## src/rtl/alu_result_stage_pkg.sv

```systemverilog
// rtl/alu_result_stage_pkg.sv - shared state encoding, flag positions and opcode codes
package alu_result_stage_pkg;

  typedef enum logic [1:0] {
    EMPTY = 2'b00,
    ONE   = 2'b01,
    FULL  = 2'b10
  } state_t;

  localparam int FLAG_N = 3;
  localparam int FLAG_Z = 2;
  localparam int FLAG_C = 1;
  localparam int FLAG_V = 0;

  localparam logic [2:0] SEL_ADD = 3'b000;
  localparam logic [2:0] SEL_SUB = 3'b001;

  function automatic logic is_arith(input logic [2:0] sel);
    return (sel == SEL_ADD) || (sel == SEL_SUB);
  endfunction

endpackage

```

## src/rtl/alu_result_stage_flag_gen.sv

```systemverilog
// rtl/alu_result_stage_flag_gen.sv - combinational {N,Z,C,V} flag generation
module alu_flag_gen
  import alu_result_stage_pkg::*;
#(
  parameter int WIDTH = 32
) (
  input  logic [WIDTH-1:0] result,
  input  logic [2:0]       sel,
  input  logic             carry,
  input  logic             ovf,
  output logic [3:0]       flags
);

  always_comb begin
    flags         = '0;
    flags[FLAG_N] = result[WIDTH-1];
    flags[FLAG_Z] = (result == '0);
    // Carry and overflow only carry meaning for adder operations.
    if (is_arith(sel)) begin
      flags[FLAG_C] = carry;
      flags[FLAG_V] = ovf;
    end
  end

endmodule

```

## src/rtl/alu_result_stage.sv

```systemverilog
// rtl/alu_result_stage.sv - two-entry skid buffer capturing ALU result, opcode tag and flags
module alu_result_stage
  import alu_result_stage_pkg::*;
#(
  parameter int WIDTH = 32
) (
  input  logic             clk,
  input  logic             rst_n,
  input  logic             in_valid,
  output logic             in_ready,
  input  logic [WIDTH-1:0] in_result,
  input  logic [2:0]       in_sel,
  input  logic             in_carry,
  input  logic             in_ovf,
  input  logic             flush,
  output logic             out_valid,
  input  logic             out_ready,
  output logic [WIDTH-1:0] out_result,
  output logic [2:0]       out_sel,
  output logic [3:0]       out_flags
);

  state_t           state;
  state_t           state_next;
  logic [WIDTH-1:0] ent_result [2];
  logic [2:0]       ent_sel    [2];
  logic [3:0]       ent_flags  [2];
  logic             head;
  logic             tail;
  logic [3:0]       in_flags;
  logic             push;
  logic             pop;

  alu_flag_gen #(.WIDTH(WIDTH)) u_flag_gen (
    .result (in_result),
    .sel    (in_sel),
    .carry  (in_carry),
    .ovf    (in_ovf),
    .flags  (in_flags)
  );

  // Handshake decoded from registered state only, so in_ready never depends on out_ready.
  assign in_ready  = (state == EMPTY) || (state == ONE);
  assign out_valid = (state == ONE) || (state == FULL);
  assign push      = in_valid & in_ready;
  assign pop       = out_valid & out_ready;

  assign out_result = ent_result[head];
  assign out_sel    = ent_sel[head];
  assign out_flags  = ent_flags[head];

  always_comb begin
    state_next = state;
    case (state)
      EMPTY:   if (push) state_next = ONE;
      ONE: begin
        if (push && !pop)      state_next = FULL;
        else if (pop && !push) state_next = EMPTY;
      end
      FULL:    if (pop) state_next = ONE;
      default: state_next = EMPTY;
    endcase
    if (flush) state_next = EMPTY;
  end

  always_ff @(posedge clk or negedge rst_n) begin
    if (!rst_n) begin
      state         <= EMPTY;
      head          <= 1'b0;
      tail          <= 1'b0;
      ent_result[0] <= '0;
      ent_result[1] <= '0;
      ent_sel[0]    <= '0;
      ent_sel[1]    <= '0;
      ent_flags[0]  <= '0;
      ent_flags[1]  <= '0;
    end else begin
      state <= state_next;
      if (flush) begin
        head <= 1'b0;
        tail <= 1'b0;
      end else begin
        if (push) begin
          ent_result[tail] <= in_result;
          ent_sel[tail]    <= in_sel;
          ent_flags[tail]  <= in_flags;
          tail             <= ~tail;
        end
        if (pop) head <= ~head;
      end
    end
  end

endmodule

```

## config.mk

```make
export PLATFORM = ihp-sg13g2
export DESIGN_NAME = alu_result_stage
export DESIGN_NICKNAME = d
export VERILOG_FILES = /design/src/rtl/alu_result_stage_pkg.sv /design/src/rtl/alu_result_stage_flag_gen.sv /design/src/rtl/alu_result_stage.sv
export SDC_FILE = /design/constraint.sdc
export NUM_CORES = 1
export LEC_CHECK = 0
export BUFFER_PORTS_ARGS = -buffer_cell sg13g2_buf_2
export CORE_UTILIZATION = 30
export CTS_BUF_LIST = sg13g2_buf_16
export CTS_CLUSTER_SIZE = 7
export DETAILED_ROUTE_END_ITERATION = 12
export PLACE_DENSITY = 0.54
export SKIP_LAST_GASP = 1
export SLEW_MARGIN = 20
export SYNTH_ARGS = -nofsm -noshare
export SYNTH_HDL_FRONTEND = slang
export SYNTH_SLANG_ARGS = --single-unit
```

## constraint.sdc

```tcl
create_clock -name clk -period 1.4 [get_ports clk]
set_clock_uncertainty 0.1 [all_clocks]
set_input_delay 0.21 -clock clk [delete_from_list [all_inputs] [get_ports clk]]
set_output_delay 0.21 -clock clk [all_outputs]
set_load 0.03 [all_outputs]
```

==> impl_metrics.ini, run 1 <==
[synth]
syn_area_per_cell_sq_um = 27.3
synth_cell_types = 24
yosysSeqAreaShare_pct = 58.3
synth_area_sq_mm = 0.00673
postSynthNetCount = 288
synth_cells = 246
yosys.area.top_type = dfrbpq_1
yosysTopAreaCellShare_pct = 58.3
synth.yosys.warnings = 1
synth_seq_cells = 80
synth_area_leaders = dfrbpq_1, mux2_1, buf_16

[timing]
relSlewSlack_pct = 90.4
slew_violations = 0
rsz0062_at_grt = no
fmax_ghz = 0.773
setup_violations = 0
tns_ps = 0
worst_slack_ps = 107
tightest_slew_ps = 241
drv_fanout = 1
hold_slack_ps = 46.8
period_minus_slack_ps = 1290
hold_viol = 0
timing.final.crit_share_pct = 92.3

[cts]
postCtsSetupRepairBufs = 0
tritoncts = built
clock-root-buffer = buf_16
clkTransAtPathRegs_ps = 20
htree_levels = 4
insertion_delay_ps = 210
cts_buffers = 17
clock_path_buffers = 2
cts.sinks = 80

[min_path]
hp-class = in2reg

[layout]
antenna_cells = 0
final_cell_mix = mux2_1, buf_2, dfrbpq_1, buf_1, buf_16
area_growth_syn_to_layout_pct = 22.6
finalNetCount = 414
final_cell_count_no_fill = 370
drive_gt1_share_pct = 35.7
final_common_cell = mux2_1

[floorplan]
io_pins = 83
dieArea_sq_mm = 0.0341
row_count = 39
start_util_pct = 30.6
taps = 0
core_area_sq_mm = 0.0220
die_h_um = 185
die_w_um = 185

[route]
wirelength_mm = 13.0
vias = 2290
wl_per_cell_um = 35.2
viasPerCell = 6.19
wl_metal2_mm = 6.75
drt_iter0_markers = 70
ant_nets = 0
route.metal3.wl_mm = 6.26
dr_wl_metal4_um = 21
drc_errors = 0
drtPass1Iterations = 4

[worst_setup_path]
r2r_setup_slack_ps = 200
worst_setup_path_end_kind = primary output
worst-path-max-fanout = 8
cp-start-kind = flip-flop
cp.required_ps = 1090
arrival_ps = 980
path_class = reg2out

[placement]
gp_congestion = 0.509
dp_slack_ps = 168
hpwl_mm = 10.3
io_buffers = 82
dp_cells = 353

[grt]
grt_usage_pct = 5.31
antenna_found_initial = 0
grt_pass1_wl_mm = 19.7
gr-total-overflow = 0
grt_pass1_vias = 2697
grt_max_degree = 17

[power_and_ir_drop]
ir_drop_mv = 5.21
power_density_mw_per_mm2 = 939
p_leak_nw = 924

[status]
violations = fanout limit
status = finished with violations

[run]
drv_cap = 0
-- cells by family after synthesis --
group	after synthesis	synth area share (%)
and+or+nand+nor	31	4.59
xor gates and xnor gates	4	0.863
buffers and inverters	15	5.50
muxes	110	29.9
AOI/OAI and AO/OA	6	0.836
DFF	80	58.3
-- metal layers --
layer,up-vias,track usage [%],share of wire (%)
Metal4,0,0,0.16
Metal5,-,0,0
Metal3,9,9.16,48
Metal1,1202,-,-
Metal2,1079,12.4,52
-- cell type report --
| cell class | count | area (sq um) |
|---|---|---|
| timing repair buffer | 120 | 1100 |
| inverter | 2 | 10.9 |
| clock buffer | 17 | 771 |
| fill | 1357 | 13800 |
| multi-input combinational | 151 | 2440 |
| sequential | 80 | 3920 |
-- critical path, cell delays in order (launching register included) --
cell and delay (ps):
dfrbpq_2 230, buf_8 120, buf_2 130, mux2_1 190, buf_2 120
-- path summary, 6_finish.rpt --
kind                         startpoint             end  cells past startpoint
setup reg to reg               state[1]  ent_result[28]                      5
max in group asynchronous         rst_n  ent_result[45]                      3
setup / recovery                   head      out_sel[2]                      4
min in group asynchronous         rst_n  ent_result[26]                      1
hold reg to reg            ent_flags[5]    ent_flags[5]                      2
hold / removal                out_ready        state[1]                      2
-- report_power, final --
group          internal, W  switching [W]  total [W]
sequential         0.00382       0.000189    0.00401
clock              0.00175       0.000714    0.00246
combinational     0.000669       0.000597    0.00127
total              0.00624        0.00150    0.00774
-- state kept, by name, summed over array words and instances (netlist names) --
register and flops:
state 2, ent_flags 7, ent_result 63, tail 1, head 1, ent_sel 6
-- stage by stage --
| step | utilization (%) | total power, W | cell area [sq um] |
|---|---|---|---|
| finish | 37.5 | 0.00774 | 8240 |
| global route | 37.5 | 0.00801 | 8240 |
| CTS | 37.4 | 0.00780 | 8240 |
| detailed placement | 33.9 | 0.00532 | 7470 |
| global placement | 33.9 | 0.00531 | 7470 |
| floorplan | - | 0.00488 | 6730 |
-- Yosys cell counts (all sizes together) --
library cell	number
mux2	110
dfrbpq	80
buf	13
nor4	8
nand2	7
nor2	6
o21ai	4
nor3	3
inv	2
nand2b	2
nand4	2
xnor2	2
xor2	2
a21oi	1
a22oi	1
nand3b	1
nor2b	1
or3	1
-- what timing repair did --
| action | 4_1_cts | 5_1_grt |
|---|---|---|
| endpoints found under the setup margin | 0 | 12 |
| resized for setup | 0 | 2 |
| hold buffers | 0 | 0 |
Note: power is estimated with default switching activity, not from simulation.
==> run 2: changes to the inputs <==
- PLACE_DENSITY: 0.54 -> default
- PLACE_DENSITY_LB_ADDON: default -> 0.05
==> impl_metrics.ini, run 2 (synthesis results as in run 1) <==
[status]
status = finished with violations
violations = fanout limit

[floorplan]
core_area_sq_mm = 0.0220
start_util_pct = 30.6
die_w_um = 185
taps = 0
io_pins = 83
dieArea_sq_mm = 0.0341
row_count = 39
die_h_um = 185

[layout]
final_cell_mix = buf_2, mux2_1, dfrbpq_1, buf_16, buf_1
top_regs = ent_result x63, ent_flags x7, ent_sel x6
largest_register_ffs = 63
final_area_sq_mm = 0.00823
top_register = ent_result
final_common_cell = buf_2
finalNetCount = 411
fin_util_pct = 37.4
area_growth_syn_to_layout_pct = 22.3
antenna_cells = 0
drive_gt1_share_pct = 37.9

[timing]
timing.final.crit_share_pct = 92.8
tns_ps = 0
hold_viol = 0
drv_fanout = 1
worst_slack_ps = 101
setup_violations = 0
slew_violations = 0
relSlewSlack_pct = 88.4
period_minus_slack_ps = 1300
tightest_slew_ps = 292
fmax_ghz = 0.770
hold_slack_ps = 45.0
rsz0062_at_grt = no

[route]
viasPerCell = 6.18
route.metal3.wl_mm = 6.56
drtPass1Iterations = 4
wl_per_cell_um = 37.5
drc_errors = 0
ant_nets = 0
wirelength_mm = 13.8
drt_iter0_markers = 93
wl_metal2_mm = 7.21
dr_wl_metal4_um = 5
vias = 2269

[worst_setup_path]
worst_setup_path_end_kind = primary output
cp.required_ps = 1090
arrival_ps = 990
cp-start-kind = flip-flop
worst-path-max-fanout = 7
path_class = reg2out

[grt]
grt_max_degree = 17
grt_usage_pct = 5.70
antenna_found_initial = 0
grt_pass1_vias = 2703
gr-total-overflow = 0
grt_pass1_wl_mm = 20.5

[power_and_ir_drop]
power_density_mw_per_mm2 = 943
switching_share_pct = 19.6
seqPwrFrac_pct = 51.6
p_sw_w = 0.00152
power.share.clock_pct = 32.1
p_int_w = 0.00624
p_leak_nw = 923
pwr-share-comb_pct = 16.2
ir_drop_mv = 7.78

[cts]
clkTransAtPathRegs_ps = 20
tritoncts = built
cts_buffers = 17
clock_path_buffers = 2
postCtsSetupRepairBufs = 0
cts.sinks = 80
clock-root-buffer = buf_16
htree_levels = 4
insertion_delay_ps = 210

[min_path]
hp-class = in2reg

[placement]
hpwl_mm = 10.7
gp_congestion = 0.503
dp_slack_ps = 71.6
io_buffers = 82
placed_cell_area_sq_mm = 0.00744

[run]
drv_cap = 0
-- run 2: power by group through the flow --
stage	logic [W]	registers (W)	clock network, W
floorplan	0.000913	0.00397	0
global placement	0.00128	0.00404	0
detailed placement	0.00128	0.00403	0
CTS	0.00129	0.00401	0.00253
global route	0.00136	0.00405	0.00264
finish	0.00126	0.00401	0.00249
-- run 2: cell type report --
| type | count | area [sq um] |
|---|---|---|
| clock buffer | 17 | 771 |
| fill | 1363 | 13800 |
| inverter | 2 | 10.9 |
| multi-input combinational | 151 | 2440 |
| sequential | 80 | 3920 |
| timing repair buffer | 117 | 1090 |
-- run 2: repair_timing --
| item | in CTS | in global routing |
|---|---|---|
| resized for setup | 1 | 3 |
| endpoints found under the hold margin | 0 | 0 |
| hold buffers | 0 | 0 |
| endpoints found under the setup margin | 13 | 37 |
-- run 2: worst paths after layout --
check / startpoint / endpoint / slack [ps] / cells after the start
hold / removal: out_ready / state[1] / 40 / 2
hold reg to reg: ent_flags[5] / ent_flags[5] / 180 / 2
min in group asynchronous: rst_n / ent_sel[1] / 130 / 1
max in group asynchronous: rst_n / ent_result[18] / 630 / 3
setup reg to reg: state[1] / ent_result[35] / 200 / 5
setup / recovery: head / out_flags[2] / 100 / 3
-- run 2: per-layer routing --
metal	up-vias	share of wire, %	GRT usage [%]
Metal5	-	0	0
Metal4	0	0.036	0
Metal3	2	48	9.91
Metal2	1063	52	13.2
Metal1	1204	-	-
-- run 2: stage by stage --
step / std cells / total power, W
final: 367 / 0.00776
after CTS: 367 / 0.00784
after global placement: 350 / 0.00532
after floorplan: 246 / 0.00488
after detailed placement: 350 / 0.00532
after global routing: 367 / 0.00805
-- run 2: worst max-delay path: stages, from the launching register on --
cell,delay (ps)
dfrbpq_2,240
buf_2,180
mux2_1,230
buf_2,130
